--- config.mk ---
export PLATFORM = ihp-sg13g2
export DESIGN_NAME = bcd_div_ctrl_flat
export DESIGN_NICKNAME = d
export VERILOG_FILES = /design/src/rtl/bcd_div_ctrl_if.sv /design/src/rtl/bcd_div_ctrl.sv /design/src/flat_wrapper.sv
export SDC_FILE = /design/constraint.sdc
export NUM_CORES = 1
export LEC_CHECK = 0
export ABC_AREA = 1
export BUFFER_PORTS_ARGS = -buffer_cell sg13g2_buf_2
export CORE_AREA = 24 24 87 90
export DETAILED_ROUTE_END_ITERATION = 16
export DIE_AREA = 0 0 111 114
export GPL_ROUTABILITY_DRIVEN = 0
export GPL_TIMING_DRIVEN = 1
export PLACE_DENSITY = 0.74
export SETUP_SLACK_MARGIN = 0.2
export SLEW_MARGIN = 40
export SYNTH_ARGS = -nofsm -noshare
export SYNTH_HDL_FRONTEND = slang
export SYNTH_SLANG_ARGS = --single-unit
--- constraint.sdc ---
create_clock -name clk -period 1.15 [get_ports clk]
set_clock_uncertainty 0.2 [all_clocks]
set_input_delay 0.0575 -clock clk [delete_from_list [all_inputs] [get_ports clk]]
set_output_delay 0.0575 -clock clk [all_outputs]
set_load 0.1 [all_outputs]
--- src/rtl/bcd_div_ctrl_if.sv ---
// Handshake/config/status bundle between system control (master) and the BCD divide controller (slave).
interface bcd_div_ctrl_if;
  logic       cfg_valid;
  logic [7:0] cfg_tc;
  logic       cfg_oneshot;
  logic       cfg_ready;
  logic       cfg_err;
  logic       start;
  logic       stop;
  logic       Cin;
  logic [7:0] count;
  logic       tick;
  logic       busy;
  logic       done;

  modport master (
    output cfg_valid, cfg_tc, cfg_oneshot, start, stop, Cin,
    input  cfg_ready, cfg_err, count, tick, busy, done
  );

  modport slave (
    input  cfg_valid, cfg_tc, cfg_oneshot, start, stop, Cin,
    output cfg_ready, cfg_err, count, tick, busy, done
  );
endinterface

--- src/rtl/bcd_div_ctrl.sv ---
// Two-digit BCD divide counter controller: config handshake, start/stop, one-shot/continuous, terminal-count tick.
// Optional DIV_CTRL_TICK_CNT_EN adds a saturating 16-bit tick_total output.
module bcd_div_ctrl #(
  parameter logic [2:0] HI_MAX     = 3'd7,
  parameter logic [7:0] DEFAULT_TC = 8'h79
) (
  input  logic            clk,
  input  logic            Rst_n,
  bcd_div_ctrl_if.slave   bus
`ifdef DIV_CTRL_TICK_CNT_EN
  ,
  output logic [15:0]     tick_total
`endif
);

  localparam logic [1:0] IDLE = 2'd0;
  localparam logic [1:0] RUN  = 2'd1;
  localparam logic [1:0] DONE = 2'd2;

  localparam logic [3:0] HI_LIM = {1'b0, HI_MAX};

  logic [1:0] state;
  logic [7:0] count;
  logic [7:0] tc;
  logic       oneshot;
  logic       tick;
  logic       done;
  logic       cfg_err;
  logic       cfg_legal;
  logic [3:0] units;
  logic [3:0] tens;

  assign units     = count[3:0];
  assign tens      = count[7:4];
  assign cfg_legal = (bus.cfg_tc[3:0] <= 4'd9) && (bus.cfg_tc[7:4] <= HI_LIM);

  assign bus.cfg_ready = (state == IDLE);
  assign bus.busy      = (state == RUN);
  assign bus.count     = count;
  assign bus.tick      = tick;
  assign bus.done      = done;
  assign bus.cfg_err   = cfg_err;

  always_ff @(posedge clk or negedge Rst_n) begin
    if (!Rst_n) begin
      state   <= IDLE;
      count   <= 8'h00;
      tc      <= DEFAULT_TC;
      oneshot <= 1'b0;
      tick    <= 1'b0;
      done    <= 1'b0;
      cfg_err <= 1'b0;
    end else begin
      tick    <= 1'b0;
      done    <= 1'b0;
      cfg_err <= 1'b0;
      case (state)
        IDLE: begin
          if (bus.cfg_valid) begin
            if (cfg_legal) begin
              tc      <= bus.cfg_tc;
              oneshot <= bus.cfg_oneshot;
            end else begin
              cfg_err <= 1'b1;
            end
          end
          if (bus.start && !bus.stop) begin
            state <= RUN;
            count <= 8'h00;
          end
        end
        RUN: begin
          // stop has priority over a coincident terminal count
          if (bus.stop) begin
            state <= IDLE;
            count <= 8'h00;
          end else if (bus.Cin) begin
            if (count == tc) begin
              count <= 8'h00;
              tick  <= 1'b1;
              if (oneshot) begin
                state <= DONE;
                done  <= 1'b1;
              end
            end else if (units == 4'd9) begin
              count <= {((tens == HI_LIM) ? 4'd0 : tens + 4'd1), 4'd0};
            end else begin
              count <= {tens, units + 4'd1};
            end
          end
        end
        DONE: begin
          state <= IDLE;
          count <= 8'h00;
        end
        default: begin
          state <= IDLE;
          count <= 8'h00;
        end
      endcase
    end
  end

`ifdef DIV_CTRL_TICK_CNT_EN
  // Counts at the edge that raises tick, so the total is current while tick is visible.
  always_ff @(posedge clk or negedge Rst_n) begin
    if (!Rst_n) begin
      tick_total <= 16'h0000;
    end else if (state == IDLE && bus.cfg_valid && cfg_legal) begin
      tick_total <= 16'h0000;
    end else if (state == RUN && !bus.stop && bus.Cin && count == tc &&
                 tick_total != 16'hFFFF) begin
      tick_total <= tick_total + 16'h0001;
    end
  end
`endif

endmodule

--- src/flat_wrapper.sv ---
// flat-port wrapper written by rule: the top's interface ports become plain ports
module bcd_div_ctrl_flat 
#(
  parameter logic [2:0] HI_MAX     = 3'd7,
  parameter logic [7:0] DEFAULT_TC = 8'h79
)
  (clk, Rst_n, bus_cfg_valid, bus_cfg_tc, bus_cfg_oneshot, bus_start, bus_stop, bus_Cin, bus_cfg_ready, bus_cfg_err, bus_count, bus_tick, bus_busy, bus_done);
  bcd_div_ctrl_if bus_i ();
  input  logic clk;
  input  logic Rst_n;
  input wire logic [$bits(bus_i.cfg_valid)-1:0] bus_cfg_valid;
  input wire logic [$bits(bus_i.cfg_tc)-1:0] bus_cfg_tc;
  input wire logic [$bits(bus_i.cfg_oneshot)-1:0] bus_cfg_oneshot;
  input wire logic [$bits(bus_i.start)-1:0] bus_start;
  input wire logic [$bits(bus_i.stop)-1:0] bus_stop;
  input wire logic [$bits(bus_i.Cin)-1:0] bus_Cin;
  output wire logic [$bits(bus_i.cfg_ready)-1:0] bus_cfg_ready;
  output wire logic [$bits(bus_i.cfg_err)-1:0] bus_cfg_err;
  output wire logic [$bits(bus_i.count)-1:0] bus_count;
  output wire logic [$bits(bus_i.tick)-1:0] bus_tick;
  output wire logic [$bits(bus_i.busy)-1:0] bus_busy;
  output wire logic [$bits(bus_i.done)-1:0] bus_done;
  assign bus_i.cfg_valid = bus_cfg_valid;
  assign bus_i.cfg_tc = bus_cfg_tc;
  assign bus_i.cfg_oneshot = bus_cfg_oneshot;
  assign bus_i.start = bus_start;
  assign bus_i.stop = bus_stop;
  assign bus_i.Cin = bus_Cin;
  assign bus_cfg_ready = bus_i.cfg_ready;
  assign bus_cfg_err = bus_i.cfg_err;
  assign bus_count = bus_i.count;
  assign bus_tick = bus_i.tick;
  assign bus_busy = bus_i.busy;
  assign bus_done = bus_i.done;
  bcd_div_ctrl #(.HI_MAX(HI_MAX), .DEFAULT_TC(DEFAULT_TC)) u_core (.clk(clk), .Rst_n(Rst_n), .bus(bus_i));
endmodule
==> results of run 1 <==
## cell usage in the layout, fill, tap and decap left out, types with 2 or more instances in the layout
| cell type | count |
|---|---|
| buf_1 | 17 |
| nand2b_1 | 4 |
| inv_2 | 2 |
| nor2_2 | 4 |
| buf_16 | 3 |
| xnor2_1 | 4 |
| nand3_1 | 4 |
| dfrbpq_1 | 10 |
| dlygate4sd3_1 | 11 |
| buf_2 | 31 |
| buf_8 | 12 |
| and2_1 | 3 |
| nand2_1 | 19 |
| a21oi_1 | 2 |
| inv_1 | 10 |
| o21ai_1 | 9 |
| dfrbpq_2 | 12 |
| xor2_1 | 6 |
| nor2b_1 | 5 |
| nor3_2 | 4 |
| nor2_1 | 9 |
| nand2_2 | 8 |
## worst max-delay path by stage
stage                                            to  depth (start not counted)  slack (ns)
finish                  u_core.state[0]$_DFFE_PN0P_                          8       -0.06
global route            u_core.state[0]$_DFFE_PN0P_                          8       -0.11
CTS                 u_core.bus.count[3]$_DFFE_PN0P_                          7       0.008
detailed placement  u_core.bus.count[3]$_DFFE_PN0P_                          7        0.01
global placement    u_core.bus.count[3]$_DFFE_PN0P_                          7        0.02
floorplan           u_core.bus.count[3]$_DFFE_PN0P_                          7       -0.32
## critical path, cell delays in order, from the launching register on
cell and delay, ns:
dfrbpq_2 0.22, xnor2_1 0.10, nand2_1 0.07, nor2_1 0.08, nand2_2 0.08, nand2_2 0.06
nand3_1 0.13, nor2_1 0.10, nor2_1 0.05
## power by group
group,switching [uW],internal (uW)
logic,738,653
clock network,160,102
registers,95.1,1330
## layout make-up
type                       instances  area, sq um  area share, %
clock buffer                       6         52.6           1.73
clock inverter                     2         10.9          0.358
inverter                          11         68.9           2.27
multi-input combinational         86          858           28.2
sequential                        22         1100           36.2
timing repair buffer              68          951           31.3
## cells by family (layout without fill, tap and decap cells)
kind of cell	count (synthesis)	after routing
xor+xnor	10	10
simple gates	63	63
buf+inv	12	87
mux	1	1
flops	22	22
compound gates	12	12
## through the flow
stage | setup WS, ns | setup TNS (ns) | total power (uW) | util [%]
2_1_floorplan | -0.318 | -4.23 | 2130 | -
3_3_place_gp | 0.0194 | 0 | 2330 | 61.4
3_5_place_dp | 0.00951 | 0 | 2350 | 61.4
4_1_cts | 0.00767 | 0 | 2820 | 74.7
5_1_grt | -0.113 | -1.27 | 3230 | 80.0
6_report | -0.0556 | -0.222 | 3080 | 80.0
## what timing repair did
item                       in CTS  in global routing
pin swaps                      11                  6
setup endpoints to repair      29                 30
setup buffers                  13                  5
hold endpoints to repair       18                  8
gates resized for setup        25                 21
## sequential cells by signal, summed over array words and instances, names as in the netlist
signal	cells
u_core.tc	8
u_core.bus.tick	1
u_core.bus.count	8
u_core.bus.done	1
u_core.bus.cfg_err	1
u_core.state	2
u_core.oneshot	1
## layer usage
metal / part of all wire [%] / global-route usage [%]
Metal5: 0 / 0
Metal2: 52 / 12.3
Metal3: 44 / 7.27
Metal4: 3.7 / 0
==> results.ini, run 1 <==
[synthesis]
synth_compound_area_share_pct=5.80
ys_warn_count=1
synth.avg_cell_area_sq_um=16.4
syn-instance-count=120
synth_seq_cells=22
ys.flop_type=dfrbpq_1
netlist.area_leader.share_pct=54.7
synth_mux_area_share_pct=0.921
synthTopCellsByCount=22 x dfrbpq_1, 22 x nand2_1, 11 x nor2_1
yosysTopAreaCell=dfrbpq_1
synthDistinctLibCells=22
synth_xor_area_share_pct=7.37
synth_comb_area_leader=simple AND/OR/NAND/NOR gates
synthesis.area_sq_um=1970
synth-simple-area-share_pct=27.4
seq_area_frac_synth_pct=54.7
syn_nets=135
ys_top_cells_by_area=dfrbpq_1 55%, nand2_1 8.1%, xor2_1 4.4%

[finish]
fill_cells=151
layout.cells.non_filler=195
drive_above_1_share_pct=41.0
areaGrowthSynthToFinish_pct=54.3
fin_area_sq_um=3040
final_nets=209
antenna_cells=0

[cts]
clock_tree.root_cell=buf_2
holdBufCountCts=11
htreeDepth=2
clock_path_buffers=2
cts.sink_count=22
path_clk_slew_ns=0.07
numCtsBuffers=5
insertion_delay_ns=0.20
cts_tree=done

[global_routing]
grt_pass1_vias=1003
grt_pass1_wl_mm=6.28
antenna_found_initial=0
grtUsageTotal_pct=4.72
overflow=0
grt_max_degree=9

[drt]
drc_errors=0
first_pass_iters=4
wl_metal3_mm=1.91
drt-initial-drc-count=67
vias=1007
final_antenna_net_count=0
metal2_length_mm=2.26
post_drt_wl_per_cell_um=22.2
vias_per_cell=5.16
wl_metal4_um=162
wirelength_mm=4.33

[sta]
fin_crit_ns=1.21
hold_violations=8
fin_ws_ns=-0.0556
worst_pin_slew_ns=0.220
drv_fanout=0
relSlewSlack_pct=91.2
setup_violations=9
worst_hold_slack_ns=-0.153
fmax_mhz=829
period_share_pct=105
rsz0062_at_grt=yes
slew_violations=0

[floorplan]
die_h_um=114
rows=16
initial_core_util_pct=51.8
die_w_um=111
num_io_pins=28
core-area_sq_um=3800
die-area_sq_um=12700
nWellTaps=0

[critical_path]
worstSetupStartpoint=u_core.bus.count[2]$_DFFE_PN0P_
r2r_slack_ns=-0.06
path_class=reg2reg
r2r-end=u_core.state[0]$_DFFE_PN0P_
worstReg2RegStart=u_core.bus.count[2]$_DFFE_PN0P_
r2r.worst_path.cells=8
critPathLaunchType=flop
critPathArrivalTime_ns=1.10
required_ns=1.04
path_max_fanout=4
endpoint_kind=flop

[hold_path]
hold_class=in2reg
hold_path_depth=3
hold_end=u_core.bus.cfg_err$_DFF_PN0_
hp-start=bus_cfg_tc[7]

[placed_design]
io_buffers=27
dp_hpwl_mm=2.98
dp.cells=158
dpl_cell_area_sq_um=2340

[job]
maxCapViolCount=0

[status]
status=finished with violations
violations=hold timing, setup timing

[power]
peakVddDrop_v=0.00564
leakage_uw=0.0784
p_per_area_nw_per_um2=1010

(Power assumes the default switching activity.)
==> run 2: changes to the inputs <==
--- a/config.mk
+++ b/config.mk
@@ -5,14 +5,13 @@
 export SDC_FILE = /design/constraint.sdc
 export NUM_CORES = 1
 export LEC_CHECK = 0
-export ABC_AREA = 1
 export BUFFER_PORTS_ARGS = -buffer_cell sg13g2_buf_2
 export CORE_AREA = 24 24 87 90
 export DETAILED_ROUTE_END_ITERATION = 16
 export DIE_AREA = 0 0 111 114
 export GPL_ROUTABILITY_DRIVEN = 0
 export GPL_TIMING_DRIVEN = 1
-export PLACE_DENSITY = 0.74
+export PLACE_DENSITY = 0.75
 export SETUP_SLACK_MARGIN = 0.2
 export SLEW_MARGIN = 40
 export SYNTH_ARGS = -nofsm -noshare
==> results.ini, run 2 <==
[status]
status=finished with violations
violations=hold timing, setup timing

[synthesis]
seq_area_frac_synth_pct=53.4
synthTopCellsByCount=22 x dfrbpq_1, 14 x o21ai_1, 12 x nand2_1
synth_seq_cells=22
ys.flop_type=dfrbpq_1
ys_top_cells_by_area=dfrbpq_1 53%, o21ai_1 6.3%, nand2_1 4.3%
synth-simple-area-share_pct=22.5
synth_xor_area_share_pct=5.75
ys_warn_count=1
yosysMostFrequentCell=dfrbpq_1
syn-instance-count=113
synthesis.area_sq_um=2020
synth_mux_area_share_pct=2.70
synth_comb_area_leader=simple AND/OR/NAND/NOR gates
synth.avg_cell_area_sq_um=17.9
yosysTopAreaCell=dfrbpq_1
synth_compound_area_share_pct=11.2
netlist.area_leader.share_pct=53.4
syn_nets=128
synthDistinctLibCells=26

[placed_design]
dp_hpwl_mm=3.35
dpl_cell_area_sq_um=2440
io_buffers=27
dp.cells=160
pre_cts_ws_ns=-0.000436

[global_routing]
antenna_found_initial=0
grtUsageTotal_pct=5.59
overflow=0
grt_max_degree=9
grt_pass1_vias=1126
grt_pass1_wl_mm=7.56

[sta]
fmax_mhz=844
relSlewSlack_pct=91.0
slew_violations=0
worst_pin_slew_ns=0.227
fin_ws_ns=-0.0351
fin_crit_ns=1.19
hold_violations=2
drv_fanout=0
setup_violations=14
rsz0062_at_grt=yes
worst_hold_slack_ns=-0.0597
period_share_pct=103

[floorplan]
nWellTaps=0
num_io_pins=28
die-area_sq_um=12700
rows=16
core-area_sq_um=3800
die_h_um=114
die_w_um=111
initial_core_util_pct=53.1

[power]
internal_power_uw=2050
p_comb_share_pct=43.3
finalPower_uw=2970
clkPwrFrac_pct=9.0
p_switching_uw=924
power_frac_seq_pct=47.7
leakage_uw=0.0744
p_per_area_nw_per_um2=938
peakVddDrop_v=0.00980
switching_share_pct=31.1

[finish]
fin_area_sq_um=3170
layout.cells.non_filler=196
drive_above_1_share_pct=41.8
final_common_cell=buf_2
final_util_pct=83.3
top_regs=u_core.bus.count x8, u_core.tc x8, u_core.state x2
antenna_cells=0
final_nets=210
final_cell_mix=32 x buf_2, 21 x buf_1, 15 x buf_8, 14 x o21ai_1
areaGrowthSynthToFinish_pct=57.0

[hold_path]
hold_class=in2reg
hold_path_depth=4
hold_end=u_core.bus.cfg_err$_DFF_PN0_
hp-start=bus_cfg_tc[7]

[cts]
holdBufCountCts=10
cts_tree=done
htreeDepth=2
insertion_delay_ns=0.20
cts.sink_count=22
clock_path_buffers=2
path_clk_slew_ns=0.07
numCtsBuffers=5
clock_tree.root_cell=buf_2

[drt]
final_antenna_net_count=0
wirelength_mm=4.96
drt-initial-drc-count=93
post_drt_wl_per_cell_um=25.3
vias_per_cell=5.79
vias=1135
drc_errors=0
first_pass_iters=4

[critical_path]
r2r-end=u_core.bus.count[6]$_DFFE_PN0P_
required_ns=1.02
worstReg2RegStart=u_core.state[0]$_DFFE_PN0P_
path_max_fanout=5
critPathMaxStageDelay_ns=0.22
critPathSlowestCell=dfrbpq_2
critPathLaunchType=flop
endpoint_kind=flop
path_class=reg2reg
r2r.worst_path.cells=6
cp_common_cell=nor2b_2
critPathArrivalTime_ns=1.05
worstPathCellList=nor2b_2 -> nor2b_2 -> buf_1 -> and3_1 -> a22oi_1 -> o21ai_1
r2r_slack_ns=-0.04

[job]
maxCapViolCount=0

==> run 2: critical path: cells and delay by family (launching register included) <==
family | cells | cell delay (ns)
AOI/OAI and AO/OA | 2 | 0.12
buffers and inverters | 1 | 0.11
DFF | 1 | 0.22
and+or+nand+nor | 3 | 0.41
==> run 2: worst max-delay path by stage <==
stage	cells after the start	slack (ns)	startpoint	to
floorplan	5	-0.32	u_core.state[0]$_DFFE_PN0P_	u_core.bus.count[0]$_DFFE_PN0P_
global placement	5	-0.002	u_core.state[0]$_DFFE_PN0P_	u_core.bus.count[6]$_DFFE_PN0P_
detailed placement	5	-0.0004	u_core.tc[3]$_DFFE_PN1P_	u_core.bus.count[7]$_DFFE_PN0P_
CTS	5	-0.0004	u_core.bus.count[4]$_DFFE_PN0P_	u_core.state[0]$_DFFE_PN0P_
global route	6	-0.11	u_core.bus.count[1]$_DFFE_PN0P_	u_core.bus.count[6]$_DFFE_PN0P_
finish	6	-0.04	u_core.state[0]$_DFFE_PN0P_	u_core.bus.count[6]$_DFFE_PN0P_
==> run 2: per-layer routing <==
layer	wire [um]	track usage (%)	up-vias	share of wire [%]
Metal1	-	-	578	-
Metal2	2860	15.4	510	58
Metal3	1870	7.99	45	38
Metal4	225	0	2	4.5
Metal5	10	0	-	0.20
==> run 2: repair_timing <==
action,in CTS,in global routing
hold endpoints to repair,20,2
gates resized for setup,29,23
setup endpoints to repair,28,32
pin swaps,17,11
setup buffers,13,5
==> run 2: cells by family after synthesis <==
logic type             Yosys count
AO/OA/AOI/OAI                   22
AND/OR/NAND/NOR                 47
multiplexers                     3
XOR/XNOR                         8
flip-flops                      22
buffers and inverters           11
==> run 2: cell type report <==
| type | count | area, sq um |
|---|---|---|
| flip-flops and latches | 22 | 1100 |
| clock inverters | 2 | 10.9 |
| clock buffers | 6 | 52.6 |
| fillers | 127 | 633 |
| multi-input cells | 80 | 884 |
| inverters | 7 | 52.6 |
| repair buffers | 79 | 1070 |
==> run 2: per-stage QoR <==
step / setup TNS, ns / hold slack, ns
CTS: -0.000403 / -0.0597
global route: -1.30 / -0.0400
finish: -0.234 / -0.0597
floorplan: -3.83 / -0.0614
global placement: -0.00225 / 0.00118
detailed placement: -0.000436 / 0.00602
==> run 2: power by group through the flow <==
stage / logic [uW] / clock network (uW) / registers, uW
2_1_floorplan: 496 / 0 / 1530
4_1_cts: 1110 / 270 / 1410
3_5_place_dp: 808 / 0 / 1430
3_3_place_gp: 781 / 0 / 1420
5_1_grt: 1360 / 305 / 1440
6_report: 1290 / 269 / 1420
==> run 3: changes to the inputs <==
--- a/config.mk
+++ b/config.mk
@@ -13,6 +13,7 @@
 export GPL_TIMING_DRIVEN = 1
 export PLACE_DENSITY = 0.75
 export SETUP_SLACK_MARGIN = 0.2
+export SKIP_LAST_GASP = 1
 export SLEW_MARGIN = 40
 export SYNTH_ARGS = -nofsm -noshare
 export SYNTH_HDL_FRONTEND = slang
==> results.ini, run 3 (same netlist as run 2, synthesis figures left out) <==
[sta]
fmax_mhz=845
relSlewSlack_pct=91.0
slew_violations=0
rsz0062_at_grt=yes
fin_crit_ns=1.18
fin_ws_ns=-0.0336
setup_violations=15
hold_violations=2
worst_pin_slew_ns=0.226
worst_hold_slack_ns=-0.0579
drv_fanout=0
period_share_pct=103

[finish]
areaGrowthSynthToFinish_pct=55.5
antenna_cells=0
final_nets=209
top_regs=u_core.bus.count x8, u_core.tc x8, u_core.state x2
final_util_pct=82.6
final_common_cell=buf_2
drive_above_1_share_pct=41.5
final_cell_mix=34 x buf_2, 20 x buf_1, 15 x buf_8, 14 x o21ai_1
fill_cells=133

[drt]
first_pass_iters=4
drt-initial-drc-count=85
drc_errors=0
vias=1127
post_drt_wl_per_cell_um=25.1
vias_per_cell=5.78
final_antenna_net_count=0
wirelength_mm=4.89

[critical_path]
required_ns=1.01
critPathArrivalTime_ns=1.04
path_max_fanout=5
endpoint_kind=flop
critPathLaunchType=flop
path_class=reg2reg

[cts]
holdBufCountCts=10
clock_tree.root_cell=buf_2
path_clk_slew_ns=0.07
insertion_delay_ns=0.19
cts_tree=done
htreeDepth=2
cts.sink_count=22
clock_path_buffers=2
numCtsBuffers=5

[status]
status=finished with violations
violations=hold timing, setup timing

[hold_path]
hold_class=in2reg

[floorplan]
num_io_pins=28
rows=16
core-area_sq_um=3800
nWellTaps=0
initial_core_util_pct=53.1
die-area_sq_um=12700
die_h_um=114
die_w_um=111

[job]
maxCapViolCount=0

[global_routing]
antenna_found_initial=0
grt_max_degree=9
grt_pass1_wl_mm=7.39
overflow=0
grt_pass1_vias=1121
grtUsageTotal_pct=5.41

[power]
p_per_area_nw_per_um2=938
leakage_uw=0.0747
peakVddDrop_v=0.00820

[placed_design]
dp_hpwl_mm=3.35
io_buffers=27

==> run 3: cell count changes in the layout (fill, tap and decap cells not counted), sizes merged <==
cell,before,now
buf,75,74
==> run 3: cell type report <==
| cell class | count | area [sq um] | share of cell area, % |
|---|---|---|---|
| clock buffers | 6 | 52.6 | 1.68 |
| clock inverters | 2 | 10.9 | 0.347 |
| inverters | 7 | 45.4 | 1.44 |
| multi-input cells | 80 | 880 | 28.0 |
| flip-flops and latches | 22 | 1100 | 35.0 |
| repair buffers | 78 | 1050 | 33.5 |
==> run 3: path summary, 6_finish.rpt <==
check / from / slack (ns) / depth (start not counted) / to
setup / recovery: u_core.state[0]$_DFFE_PN0P_ / -0.03 / 5 / u_core.bus.count[7]$_DFFE_PN0P_
hold / removal: bus_cfg_tc[7] / -0.06 / 4 / u_core.bus.cfg_err$_DFF_PN0_
setup reg to reg: u_core.state[0]$_DFFE_PN0P_ / -0.03 / 5 / u_core.bus.count[7]$_DFFE_PN0P_
hold reg to reg: u_core.tc[7]$_DFFE_PN0P_ / 0.09 / 1 / u_core.tc[7]$_DFFE_PN0P_
max in group asynchronous: Rst_n / 0.37 / 2 / u_core.tc[7]$_DFFE_PN0P_
min in group asynchronous: Rst_n / 0.01 / 2 / u_core.bus.count[5]$_DFFE_PN0P_
==> run 3: repair_timing <==
action | 4_1_cts | 5_1_grt
pin swaps | 15 | 9
setup buffers | 13 | 4
gates cloned | 0 | 0
setup endpoints to repair | 28 | 32
gates resized for setup | 27 | 21
hold endpoints to repair | 20 | 2
==> run 3: power breakdown <==
group | internal (uW) | switching, uW
registers | 1310 | 105
clock network | 102 | 166
logic | 633 | 632
==> run 3: worst max-delay path: stages, from the launching register on <==
cell and delay (ns):
dfrbpq_2 0.22, nor2b_2 0.12, nor2b_2 0.17, buf_2 0.12
nand2_2 0.06, a221oi_1 0.15
==> run 3: per-stage QoR <==
stage / TNS (ns) / instance area [sq um] / cells / setup slack, ns / total power (uW)
global route: -1.40 / 3140 / 195 / -0.104 / 3090
CTS: -0.000403 / 2960 / 191 / -0.000403 / 2720
global placement: -0.00225 / 2440 / 160 / -0.00225 / 2200
finish: -0.250 / 3140 / 195 / -0.0336 / 2950
detailed placement: -0.000436 / 2440 / 160 / -0.000436 / 2240
floorplan: -3.83 / 2060 / 113 / -0.320 / 2030
==> run 3: routing by layer <==
| layer | routed length [um] | up-vias | global-route usage, % | part of all wire [%] |
|---|---|---|---|---|
| Metal5 | 0 | - | 0 | 0 |
| Metal3 | 1870 | 42 | 7.90 | 38 |
| Metal1 | - | 570 | - | - |
| Metal4 | 239 | 0 | 0 | 4.9 |
| Metal2 | 2780 | 515 | 14.7 | 57 |
